<file path="config.mk">
export PLATFORM = ihp-sg13g2
export DESIGN_NAME = req_arbiter
export DESIGN_NICKNAME = d
export VERILOG_FILES = /design/src/rtl/req_arbiter.sv
export SDC_FILE = /design/constraint.sdc
export NUM_CORES = 1
export LEC_CHECK = 0
export BUFFER_PORTS_ARGS = -buffer_cell sg13g2_buf_2
export CAP_MARGIN = 40
export CORE_AREA = 18 18 81 84
export CTS_BUF_LIST = sg13g2_buf_4 sg13g2_buf_8
export CTS_CLUSTER_SIZE = 5
export DETAILED_ROUTE_END_ITERATION = 7
export DIE_AREA = 0 0 99 102
export SETUP_SLACK_MARGIN = 0.3
export SYNTH_ARGS = -nofsm -noshare
export SYNTH_HDL_FRONTEND = slang
export SYNTH_SLANG_ARGS = --single-unit
</file>
<file path="constraint.sdc">
create_clock -name clk -period 0.8 [get_ports clk]
set_input_delay 0.16 -clock clk [delete_from_list [all_inputs] [get_ports clk]]
set_output_delay 0.16 -clock clk [all_outputs]
set_load 0.1 [all_outputs]
</file>
<file path="src/rtl/req_arbiter.sv">
// req_arbiter: registered NUM_REQ-way arbiter with hold limit, preemption and per-requester re-arm mask.
// Optional feature: define ARB_ROUND_ROBIN_EN for round-robin winner selection (default is fixed priority).
module req_arbiter #(
  parameter int NUM_REQ  = 4,
  parameter int ID_W     = 2,
  parameter int MAX_HOLD = 16
) (
  input  logic               clk,
  input  logic               rst,
  input  logic               enable,
  input  logic [NUM_REQ-1:0] req,
  output logic [NUM_REQ-1:0] grant,
  output logic               grant_valid,
  output logic [ID_W-1:0]    grant_id,
  output logic               timeout
);

  localparam int               CNT_W     = $clog2(MAX_HOLD + 1);
  localparam logic [CNT_W-1:0] HOLD_LAST = CNT_W'(MAX_HOLD - 1);

  typedef enum logic {IDLE, GRANT} state_t;

  state_t             state, state_nxt;
  logic [CNT_W-1:0]   hold_cnt, hold_nxt;
  logic [NUM_REQ-1:0] mask, mask_nxt, elig, grant_nxt;
  logic [ID_W-1:0]    last_id, last_nxt, grant_id_nxt, win;
  logic               timeout_nxt, start, keep, preempt, owner_req;

`ifdef ARB_ROUND_ROBIN_EN
  // Scan downward from last_id-1, wrapping; last_id itself is checked last.
  function automatic logic [ID_W-1:0] pick(input logic [NUM_REQ-1:0] e,
                                           input logic [ID_W-1:0]    last);
    logic [ID_W-1:0] w;
    logic            found;
    int              idx;
    w     = '0;
    found = 1'b0;
    for (int k = 1; k <= NUM_REQ; k++) begin
      idx = (int'(last) + NUM_REQ - k) % NUM_REQ;
      if (!found && e[idx]) begin
        w     = ID_W'(idx);
        found = 1'b1;
      end
    end
    return w;
  endfunction
`else
  function automatic logic [ID_W-1:0] pick(input logic [NUM_REQ-1:0] e);
    logic [ID_W-1:0] w;
    w = '0;
    for (int i = 0; i < NUM_REQ; i++) begin
      if (e[i]) w = ID_W'(i);
    end
    return w;
  endfunction
`endif

  function automatic logic [NUM_REQ-1:0] onehot(input logic [ID_W-1:0] id);
    logic [NUM_REQ-1:0] v;
    v     = '0;
    v[id] = 1'b1;
    return v;
  endfunction

  assign elig = req & ~mask;
`ifdef ARB_ROUND_ROBIN_EN
  assign win = pick(elig, last_id);
`else
  assign win = pick(elig);
`endif

  assign start     = enable && (|elig);
  assign owner_req = req[grant_id];
  assign keep      = enable && owner_req && (hold_cnt != HOLD_LAST);
  assign preempt   = enable && owner_req && (hold_cnt == HOLD_LAST);

  // State and output registers; every register here is control state.
  always_ff @(posedge clk) begin
    if (rst) begin
      state       <= IDLE;
      grant       <= '0;
      grant_valid <= 1'b0;
      grant_id    <= '0;
      timeout     <= 1'b0;
      hold_cnt    <= '0;
      mask        <= '0;
      last_id     <= '0;
    end else begin
      state       <= state_nxt;
      grant       <= grant_nxt;
      grant_valid <= |grant_nxt;
      grant_id    <= grant_id_nxt;
      timeout     <= timeout_nxt;
      hold_cnt    <= hold_nxt;
      mask        <= mask_nxt;
      last_id     <= last_nxt;
    end
  end

  always_comb begin
    state_nxt = state;
    case (state)
      IDLE:    if (start) state_nxt = GRANT;
      GRANT:   if (!keep) state_nxt = IDLE;
      default: state_nxt = IDLE;
    endcase
  end

  // Next register values; leaving GRANT by any route clears grant and grant_id.
  always_comb begin
    grant_nxt    = '0;
    grant_id_nxt = '0;
    timeout_nxt  = 1'b0;
    hold_nxt     = '0;
    mask_nxt     = mask & req;
    last_nxt     = last_id;
    case (state)
      IDLE: begin
        if (start) begin
          grant_nxt    = onehot(win);
          grant_id_nxt = win;
          last_nxt     = win;
        end
      end
      GRANT: begin
        if (preempt) begin
          timeout_nxt        = 1'b1;
          mask_nxt[grant_id] = 1'b1;
        end else if (keep) begin
          grant_nxt    = grant;
          grant_id_nxt = grant_id;
          hold_nxt     = hold_cnt + 1'b1;
        end
      end
      default: ;
    endcase
  end

endmodule

</file>
==> results of run 1 <==
==> how the worst min path moves through the flow <==
stage,from,endpoint
2_1_floorplan,rst,mask[0]
3_3_place_gp,mask[1],mask[1]
3_5_place_dp,grant[3],grant[3]
4_1_cts,enable,grant_id[0]
5_1_grt,enable,grant_id[0]
6_report,enable,grant_id[0]
==> state kept, by name (all words and copies together) (netlist names) <==
register     flops
mask             4
state            1
hold_cnt         5
grant_valid      1
grant_id         2
timeout          1
grant            4
==> through the flow <==
stage | cells | setup WS [ps]
after floorplan | 101 | -264
after global placement | 141 | -137
after detailed placement | 141 | -142
after CTS | 155 | -161
after global routing | 157 | -205
final | 157 | -152
==> repair_timing <==
action	CTS	global route
gates resized for setup	28	9
pin swaps	11	4
setup endpoints to repair	26	26
setup buffers	6	2
==> worst min-delay path, stage by stage <==
cell,delay (ps)
buf_2,60
nand2b_1,40
buf_1,70
a21oi_1,40
==> Yosys cell counts, drive strengths merged <==
master / count / area (um^2)
a21o: 2 / 25.4
a21oi: 1 / 9.07
and2: 2 / 18.1
and3: 1 / 12.7
dfrbpq: 18 / 882
inv: 3 / 16.3
mux2: 1 / 20.0
mux4: 1 / 38.1
nand2: 8 / 61.7
nand2b: 7 / 63.5
nand3: 2 / 18.1
nand3b: 1 / 12.7
nand4: 8 / 87.1
nor2: 6 / 43.5
nor2b: 4 / 39.9
nor3: 2 / 25.4
nor4: 2 / 21.8
o21ai: 9 / 81.6
or2: 2 / 20.0
tiehi: 1 / 7.26
xnor2: 1 / 14.5
xor2: 2 / 29.0
==> where the power goes <==
| group | internal, mW | switching (mW) |
|---|---|---|
| clock | 0.241 | 0.211 |
| combinational | 0.111 | 0.117 |
| sequential | 1.24 | 0.0116 |
| total | 1.59 | 0.340 |
==> routing by layer <==
layer	wire length (um)	global-route usage, %
Metal2	1630	12.1
Metal3	1370	7.88
Metal4	162	0.188
Metal5	0	0
==> cell families after synthesis <==
logic type	Yosys count	share of synthesized area [%]
buffers and inverters	3	1.06
other	1	0.469
flip-flops	18	57.0
XOR/XNOR	3	2.81
AO/OA/AOI/OAI	12	7.50
AND/OR/NAND/NOR	45	27.4
multiplexers	2	3.75
==> area by class of cell <==
type / instances / share of cell area (%)
clock buffer: 5 / 2.91
clock inverter: 3 / 0.654
inverter: 3 / 0.654
multi-input combinational: 62 / 26.3
sequential: 18 / 36.1
tie: 18 / 5.23
timing repair buffer: 48 / 28.1
==> flow_metrics.env, run 1 <==
export IMPL_status="complete, but fails checks"
export IMPL_violations="setup timing"
export IMPL_leakage_nw=116
export IMPL_hp_class="in -> reg"
export IMPL_setup_worst_path_end="hold_cnt[0]"
export IMPL_via_per_inst=5.22
export IMPL_clock_latency_ps=190
export IMPL_cts_sinks=18
export IMPL_setup_viol=19
export IMPL_globalplace_congestion=0.479
export IMPL_syn_avg_cell_area_um2=18.4
export IMPL_overflow=0
export IMPL_multi_input_area_um2=657
export IMPL_dieArea_mm2=0.0101
export IMPL_ys_seq_area_share_pct=57.0
export IMPL_hold_viol=0
export IMPL_fill_cells=206
export IMPL_crit_start="grant_id[1]"
export IMPL_worstPathArrival_ps=1020
export IMPL_max_stage_delay_ps=220
export IMPL_final_nets=163
export IMPL_first_pass_iters=4
export IMPL_areaGrowthSynthToFinish_pct=61.3
export IMPL_grt_max_degree=8
export IMPL_stdcell_area_mm2=0.00250
export IMPL_relSlewSlack_pct=92.8
export IMPL_cts_root_buf="buf_4"
export IMPL_r2r_slack_ps=-150
export IMPL_fin_crit_sh_pct=119
export IMPL_wl_per_cell_um=20.1
export IMPL_dpl_cell_area_mm2=0.00201
export IMPL_cp_depth=5
export IMPL_num_tap_cells=0
export IMPL_cp_required_ps=870
export IMPL_drv_cap=0
export IMPL_fmax_mhz=1050
export IMPL_cp_top_family="simple AND/OR/NAND/NOR gates"
export IMPL_syn_cell_area_mm2=0.00155
export IMPL_ios=15
export IMPL_end_kind="register"
export IMPL_synth_cell_types=26
export IMPL_num_rows=17
export IMPL_cts_inserted_buffers=5
export IMPL_drv_slew=0
export IMPL_drt_total_wl_um=3160
export IMPL_antenna_found_initial=0
export IMPL_final_cell_mix="29 x buf_1, 18 x tiehi, 11 x dfrbpq_2"
export IMPL_seq_area_um2=902
export IMPL_final_common_cell="buf_1"
export IMPL_pwr_density_cell_mw_per_mm2=775
export IMPL_drtIter0Drc=52
export IMPL_cts_tree="built"
export IMPL_clk_pin_slew_ps=40
export IMPL_first_global_vias=844
export IMPL_antenna_left=0
export IMPL_post_route_util_pct=62.3
export IMPL_clock_skew_ps=7.38
export IMPL_path_max_fanout=7
export IMPL_worst_slew_pin_slew_ps=179
export IMPL_syn_inst=84
export IMPL_port_buffers=14
export IMPL_min_path_cells=4
export IMPL_r2r_start="grant_id[1]"
export IMPL_crit_chain="mux4_1, nor2b_2, nand2_2, buf_2, nor2_2"
export IMPL_drive_gt1_share_pct=28.0
export IMPL_period_minus_slack_ps=952
export IMPL_die_h_um=102
export IMPL_total_power_mw=1.93
export IMPL_dieWidth_um=99
export IMPL_drv_fanout=0
export IMPL_yosys_warnings=1
export IMPL_fin_hold_ws_ps=227
export IMPL_drc_errors=0
export IMPL_dp_hpwl_um=2310
export IMPL_vias=819
export IMPL_cp_slowest_cell="mux4_1"
export IMPL_peakVddDrop_mv=5.46
export IMPL_clk_path_buf_depth=2
export IMPL_hold_buffers=0
export IMPL_initial_utilization_pct=38.6
export IMPL_finalWorstSetupSlack_ps=-152
export IMPL_core_area_mm2=0.00401
export IMPL_antennaDiodeCount=0
export IMPL_r2r_cells=5
export IMPL_path_class="reg -> reg"
export IMPL_worst_setup_path_start_kind="register"
export IMPL_critPathBufInv=1
export IMPL_ys_seq_elements=18
export IMPL_finalSetupTns_ps=-1830
export IMPL_grt_usage_pct=4.94
export IMPL_rsz0062_at_grt="yes"
export IMPL_worstReg2RegEnd="hold_cnt[0]"
export IMPL_htree_levels=2
export IMPL_grt_pass1_wl_um=5240
Note: power is estimated with default switching activity, not from simulation.
==> inputs of run 2 (changes only) <==
==> constraint.sdc (replaced) <==
create_clock -name clk -period 1 [get_ports clk]
set_input_delay 0.2 -clock clk [delete_from_list [all_inputs] [get_ports clk]]
set_output_delay 0.2 -clock clk [all_outputs]
set_load 0.1 [all_outputs]
==> run 2 against run 1 <==
Sequential cell count did not move. Critical path depth rose by 1. Worst setup slack improved by 170 ps. Via count fell by 4.0%. The flow now finishes without violations. Largest power group unchanged.
==> flow_metrics.env, run 2 (synthesis results as in run 1) <==
export IMPL_antennaDiodeCount=0
export IMPL_grt_usage_pct=4.58
export IMPL_min_path_cells=2
export IMPL_clockPowerShare_pct=23.2
export IMPL_overflow=0
export IMPL_total_power_mw=1.52
export IMPL_worst_slew_pin_slew_ps=148
export IMPL_end_kind="register"
export IMPL_clock_skew_ps=4.95
export IMPL_drv_fanout=0
export IMPL_dieArea_mm2=0.0101
export IMPL_antenna_found_initial=0
export IMPL_clk_pin_slew_ps=40
export IMPL_dp_cells=129
export IMPL_netSwitchingFraction_pct=17.1
export IMPL_fin_hold_ws_ps=199
export IMPL_cp_required_ps=1060
export IMPL_p_comb_share_pct=10.9
export IMPL_clk_path_buf_depth=2
export IMPL_cts_root_buf="buf_4"
export IMPL_port_buffers=14
export IMPL_peakVddDrop_mv=5.04
export IMPL_vias=786
export IMPL_worstPathArrival_ps=1040
export IMPL_cts_tree="built"
export IMPL_drc_errors=0
export IMPL_fin_crit_sh_pct=98.4
export IMPL_final_cells=153
export IMPL_final_nets=159
export IMPL_drv_cap=0
export IMPL_drv_slew=0
export IMPL_dieWidth_um=99
export IMPL_hp_class="in -> reg"
export IMPL_period_minus_slack_ps=984
export IMPL_num_rows=17
export IMPL_dp_slack_ps=10.0
export IMPL_wl_per_cell_um=19.3
export IMPL_r2r_start="hold_cnt[3]"
export IMPL_hold_viol=0
export IMPL_regMostFlops="hold_cnt"
export IMPL_cp_slowest_cell="dfrbpq_2"
export IMPL_status="finished, final reports clean"
export IMPL_rsz0062_at_grt="yes"
export IMPL_worstReg2RegEnd="mask[1]"
export IMPL_holdCritStartpoint="rst"
export IMPL_leakage_nw=119
export IMPL_areaGrowthSynthToFinish_pct=57.8
export IMPL_r2r_cells=6
export IMPL_largest_reg_flops=5
export IMPL_initial_utilization_pct=38.6
export IMPL_first_global_vias=836
export IMPL_fmax_mhz=1020
export IMPL_max_stage_delay_ps=190
export IMPL_grt_max_degree=7
export IMPL_dpl_cell_area_mm2=0.00191
export IMPL_cts_inserted_buffers=5
export IMPL_drtIter0Drc=83
export IMPL_num_tap_cells=0
export IMPL_grt_pass1_wl_um=4860
export IMPL_r2r_slack_ps=20
export IMPL_seqPwrFrac_pct=65.9
export IMPL_finalWorstSetupSlack_ps=16.2
export IMPL_pwr_density_cell_mw_per_mm2=623
export IMPL_path_max_fanout=3
export IMPL_htree_levels=2
export IMPL_worst_setup_path_start_kind="register"
export IMPL_first_pass_iters=4
export IMPL_drive_gt1_share_pct=29.4
export IMPL_crit_chain="nand4_1, buf_2, nor3_2, buf_2, nand4_1, o21ai_1"
export IMPL_clock_latency_ps=190
export IMPL_antenna_left=0
export IMPL_die_h_um=102
export IMPL_final_common_cell="buf_1"
export IMPL_drt_total_wl_um=2960
export IMPL_cts_sinks=18
export IMPL_p_int_mw=1.26
export IMPL_setup_viol=0
export IMPL_largestRegisters="hold_cnt: 5 flops, grant: 4 flops, mask: 4 flops"
export IMPL_final_cell_mix="24 x buf_1, 18 x tiehi, 10 x dfrbpq_2"
export IMPL_dp_hpwl_um=2120
export IMPL_globalplace_congestion=0.465
export IMPL_relSlewSlack_pct=94.1
export IMPL_core_area_mm2=0.00401
export IMPL_via_per_inst=5.14
export IMPL_ios=15
export IMPL_stdcell_area_mm2=0.00244
export IMPL_holdPathEnd="mask[0]"
export IMPL_p_sw_uw=260
export IMPL_path_class="reg -> reg"
[run 2: cell types whose count changed in the layout (fill, tap and decap cells not counted)]
cell	delta
buf_8	+3
dfrbpq_2	-1
nand2_2	+1
buf_16	-2
dfrbpq_1	+1
buf_1	-5
nand2_1	-1
[run 2: timing repair]
action,in CTS,in global routing
pin swaps,16,8
resized for setup,36,5
endpoints found under the hold margin,0,0
hold buffers,0,0
endpoints found under the setup margin,26,26
gates cloned,0,0
setup buffers,10,6
[run 2: routing by layer]
layer / track usage [%] / wire length [um] / vias up
Metal1: - / - / 430
Metal2: 11.7 / 1700 / 350
Metal3: 7.06 / 1240 / 6
Metal4: 0 / 23 / 0
Metal5: 0 / 0 / -
[run 2: how the worst max path moves through the flow]
stage                start          end  slack [ps]  cells past startpoint
3_5_place_dp        req[1]  hold_cnt[0]          10                      6
4_1_cts        hold_cnt[2]      mask[0]           8                      5
3_3_place_gp           rst      mask[2]           9                      5
6_report       hold_cnt[3]      mask[1]          20                      6
2_1_floorplan  grant_id[1]     grant[2]         -70                      4
5_1_grt        hold_cnt[3]      mask[1]         -30                      6
[run 2: power groups by stage]
stage	combinational [mW]	sequential, mW	clock [mW]
2_1_floorplan	0.0455	1.05	0
3_3_place_gp	0.121	1.01	0
3_5_place_dp	0.122	1.01	0
4_1_cts	0.160	1.00	0.369
5_1_grt	0.176	1.00	0.399
6_report	0.165	1.00	0.354
[run 2: area by class of cell]
cell class,instances,area (um^2)
Clock buffer,5,72.6
Multi-Input combinational cell,62,660
Sequential cell,18,900
Clock inverter,3,16.3
Timing Repair Buffer,44,646
Fill cell,204,1570
Inverter,3,16.3
Tie cell,18,131
[run 2: stage by stage]
step / setup TNS (ps) / util [%]
floorplan: -379 / -
global placement: 0 / 47.7
detailed placement: 0 / 47.7
CTS: 0 / 58.7
global route: -58.7 / 60.9
finish: 0 / 60.9
[run 2: critical path, delay by kind of cell (launching register included)]
kind | cells | cell delay, ps
flops | 1 | 190
buf+inv | 2 | 250
simple gates | 3 | 350
compound gates | 1 | 60
==> inputs of run 3 (changes only) <==
--- a/config.mk
+++ b/config.mk
@@ -5,13 +5,13 @@
 export SDC_FILE = /design/constraint.sdc
 export NUM_CORES = 1
 export LEC_CHECK = 0
-export BUFFER_PORTS_ARGS = -buffer_cell sg13g2_buf_2
 export CAP_MARGIN = 40
 export CORE_AREA = 18 18 81 84
 export CTS_BUF_LIST = sg13g2_buf_4 sg13g2_buf_8
 export CTS_CLUSTER_SIZE = 5
 export DETAILED_ROUTE_END_ITERATION = 7
 export DIE_AREA = 0 0 99 102
+export DONT_BUFFER_PORTS = 1
 export SETUP_SLACK_MARGIN = 0.3
 export SYNTH_ARGS = -nofsm -noshare
 export SYNTH_HDL_FRONTEND = slang
==> constraint.sdc (replaced) <==
create_clock -name clk -period 1 [get_ports clk]
set_input_delay 0.15 -clock clk [delete_from_list [all_inputs] [get_ports clk]]
set_output_delay 0.15 -clock clk [all_outputs]
set_load 0.1 [all_outputs]
==> run 3 against run 2 <==
Core utilization shrank 8.1 points. Non-clock buffer count fell by 24. Via count down 9.0%. Largest power group unchanged.
==> flow_metrics.env, run 3 (synthesis results as in run 1) <==
export IMPL_status="finished, final reports clean"
export IMPL_wl_per_cell_um=23.0
export IMPL_cts_tree="built"
export IMPL_relSlewSlack_pct=91.9
export IMPL_htree_levels=2
export IMPL_core_area_mm2=0.00401
export IMPL_grt_pass1_wl_um=4820
export IMPL_post_route_util_pct=52.8
export IMPL_leakage_nw=130
export IMPL_finalWorstSetupSlack_ps=23.6
export IMPL_clock_latency_ps=190
export IMPL_areaGrowthSynthToFinish_pct=36.7
export IMPL_cts_sinks=18
export IMPL_largestRegisters="hold_cnt: 5 flops, grant: 4 flops, mask: 4 flops"
export IMPL_cts_root_buf="buf_4"
export IMPL_final_common_cell="tiehi"
export IMPL_cp_required_ps=1070
export IMPL_globalplace_congestion=0.457
export IMPL_critPathBufInv=1
export IMPL_wl_metal4_um=42
export IMPL_clk_path_buf_depth=2
export IMPL_num_tap_cells=0
export IMPL_initial_utilization_pct=38.6
export IMPL_end_kind="register"
export IMPL_final_cell_mix="18 x tiehi, 10 x dfrbpq_2, 9 x o21ai_1, 9 x buf_1"
export IMPL_drt_total_wl_um=2940
export IMPL_dp_hpwl_um=2150
export IMPL_drv_cap=0
export IMPL_path_class="reg -> reg"
export IMPL_final_nets=135
export IMPL_num_rows=17
export IMPL_via_per_inst=5.59
export IMPL_overflow=0
export IMPL_drive_gt1_share_pct=28.1
export IMPL_period_minus_slack_ps=976
export IMPL_regMostFlops="hold_cnt"
export IMPL_drtIter0Drc=43
export IMPL_antenna_found_initial=0
export IMPL_dp_slack_ps=42.8
export IMPL_max_stage_delay_ps=200
export IMPL_grt_usage_pct=4.71
export IMPL_fin_hold_ws_ps=38.4
export IMPL_first_pass_iters=4
export IMPL_routed_wl_metal3_um=1180
export IMPL_dieArea_mm2=0.0101
export IMPL_pwr_density_cell_mw_per_mm2=703
export IMPL_worstPathArrival_ps=1040
export IMPL_port_buffers=0
export IMPL_holdCritStartpoint="rst"
export IMPL_vias=715
export IMPL_setup_viol=0
export IMPL_worst_slew_pin_slew_ps=203
export IMPL_antennaDiodeCount=0
export IMPL_clock_skew_ps=6.86
export IMPL_hp_class="in -> reg"
export IMPL_fin_crit_sh_pct=97.6
export IMPL_first_global_vias=763
export IMPL_fmax_mhz=1020
export IMPL_ios=15
export IMPL_dieWidth_um=99
export IMPL_cts_inserted_buffers=5
export IMPL_drt_metal2_wl_um=1710
export IMPL_drv_slew=0
export IMPL_crit_start="hold_cnt[2]"
export IMPL_cp_slowest_cell="dfrbpq_2"
export IMPL_largest_reg_flops=5
export IMPL_antenna_left=0
export IMPL_drc_errors=0
export IMPL_clk_pin_slew_ps=40
export IMPL_die_h_um=102
export IMPL_worst_setup_path_start_kind="register"
export IMPL_cp_top_family="simple AND/OR/NAND/NOR gates"
export IMPL_hold_buffers=0
export IMPL_r2r_start="hold_cnt[2]"
export IMPL_crit_chain="nand4_1, buf_1, or2_2, nand2_2, o21ai_1"
export IMPL_peakVddDrop_mv=3.93
export IMPL_drv_fanout=0
export IMPL_rsz0062_at_grt="yes"
export IMPL_hold_viol=0
export IMPL_grt_max_degree=9
export IMPL_path_max_fanout=8
export IMPL_fill_cells=232
-- run 3: cell types whose count changed in the layout (fill, tap and decap cells not counted) --
| cell | before | now |
|---|---|---|
| buf_2 | 9 | 3 |
| buf_1 | 24 | 9 |
| buf_16 | 6 | 2 |
| inv_1 | 6 | 5 |
| buf_8 | 5 | 6 |
-- run 3: stage by stage --
stage	cell area [um^2]	total power, mW	cells	TNS, ps
2_1_floorplan	1680	1.09	101	-379
3_3_place_gp	1760	1.11	111	0
3_5_place_dp	1760	1.11	111	0
4_1_cts	2000	1.48	124	0
5_1_grt	2120	1.54	128	-180
6_report	2120	1.49	128	0
-- run 3: cell type report --
| cell class | count | area (um^2) | share of cell area, % |
|---|---|---|---|
| Inverter | 3 | 16.3 | 0.772 |
| Tie cell | 18 | 131 | 6.17 |
| Sequential cell | 18 | 900 | 42.5 |
| Multi-Input combinational cell | 62 | 660 | 31.2 |
| Clock inverter | 2 | 10.9 | 0.515 |
| Timing Repair Buffer | 20 | 325 | 15.4 |
| Clock buffer | 5 | 72.6 | 3.43 |
-- run 3: worst paths after layout --
kind,cells after the start,to,slack (ps)
worst max-delay path,5,grant_valid,20
worst min-delay path,1,mask[2],40
worst max register to register,5,grant_valid,20
worst min register to register,2,grant[0],320
-- run 3: layer usage --
layer | GRT usage (%) | part of all wire, %
Metal4 | 0 | 1.4
Metal5 | 0 | 0
Metal2 | 12.6 | 58
Metal3 | 6.80 | 40
-- run 3: repair_timing --
| action | CTS | global route |
|---|---|---|
| endpoints found under the setup margin | 26 | 25 |
| pin swaps | 11 | 11 |
| setup buffers | 6 | 4 |
| resized for setup | 21 | 12 |
-- run 3: report_power, final --
group / switching (mW) / total, mW / internal, mW
Sequential: 0.00934 / 1.00 / 0.994
Clock: 0.163 / 0.352 / 0.189
Combinational: 0.0756 / 0.133 / 0.0573
Total: 0.248 / 1.49 / 1.24
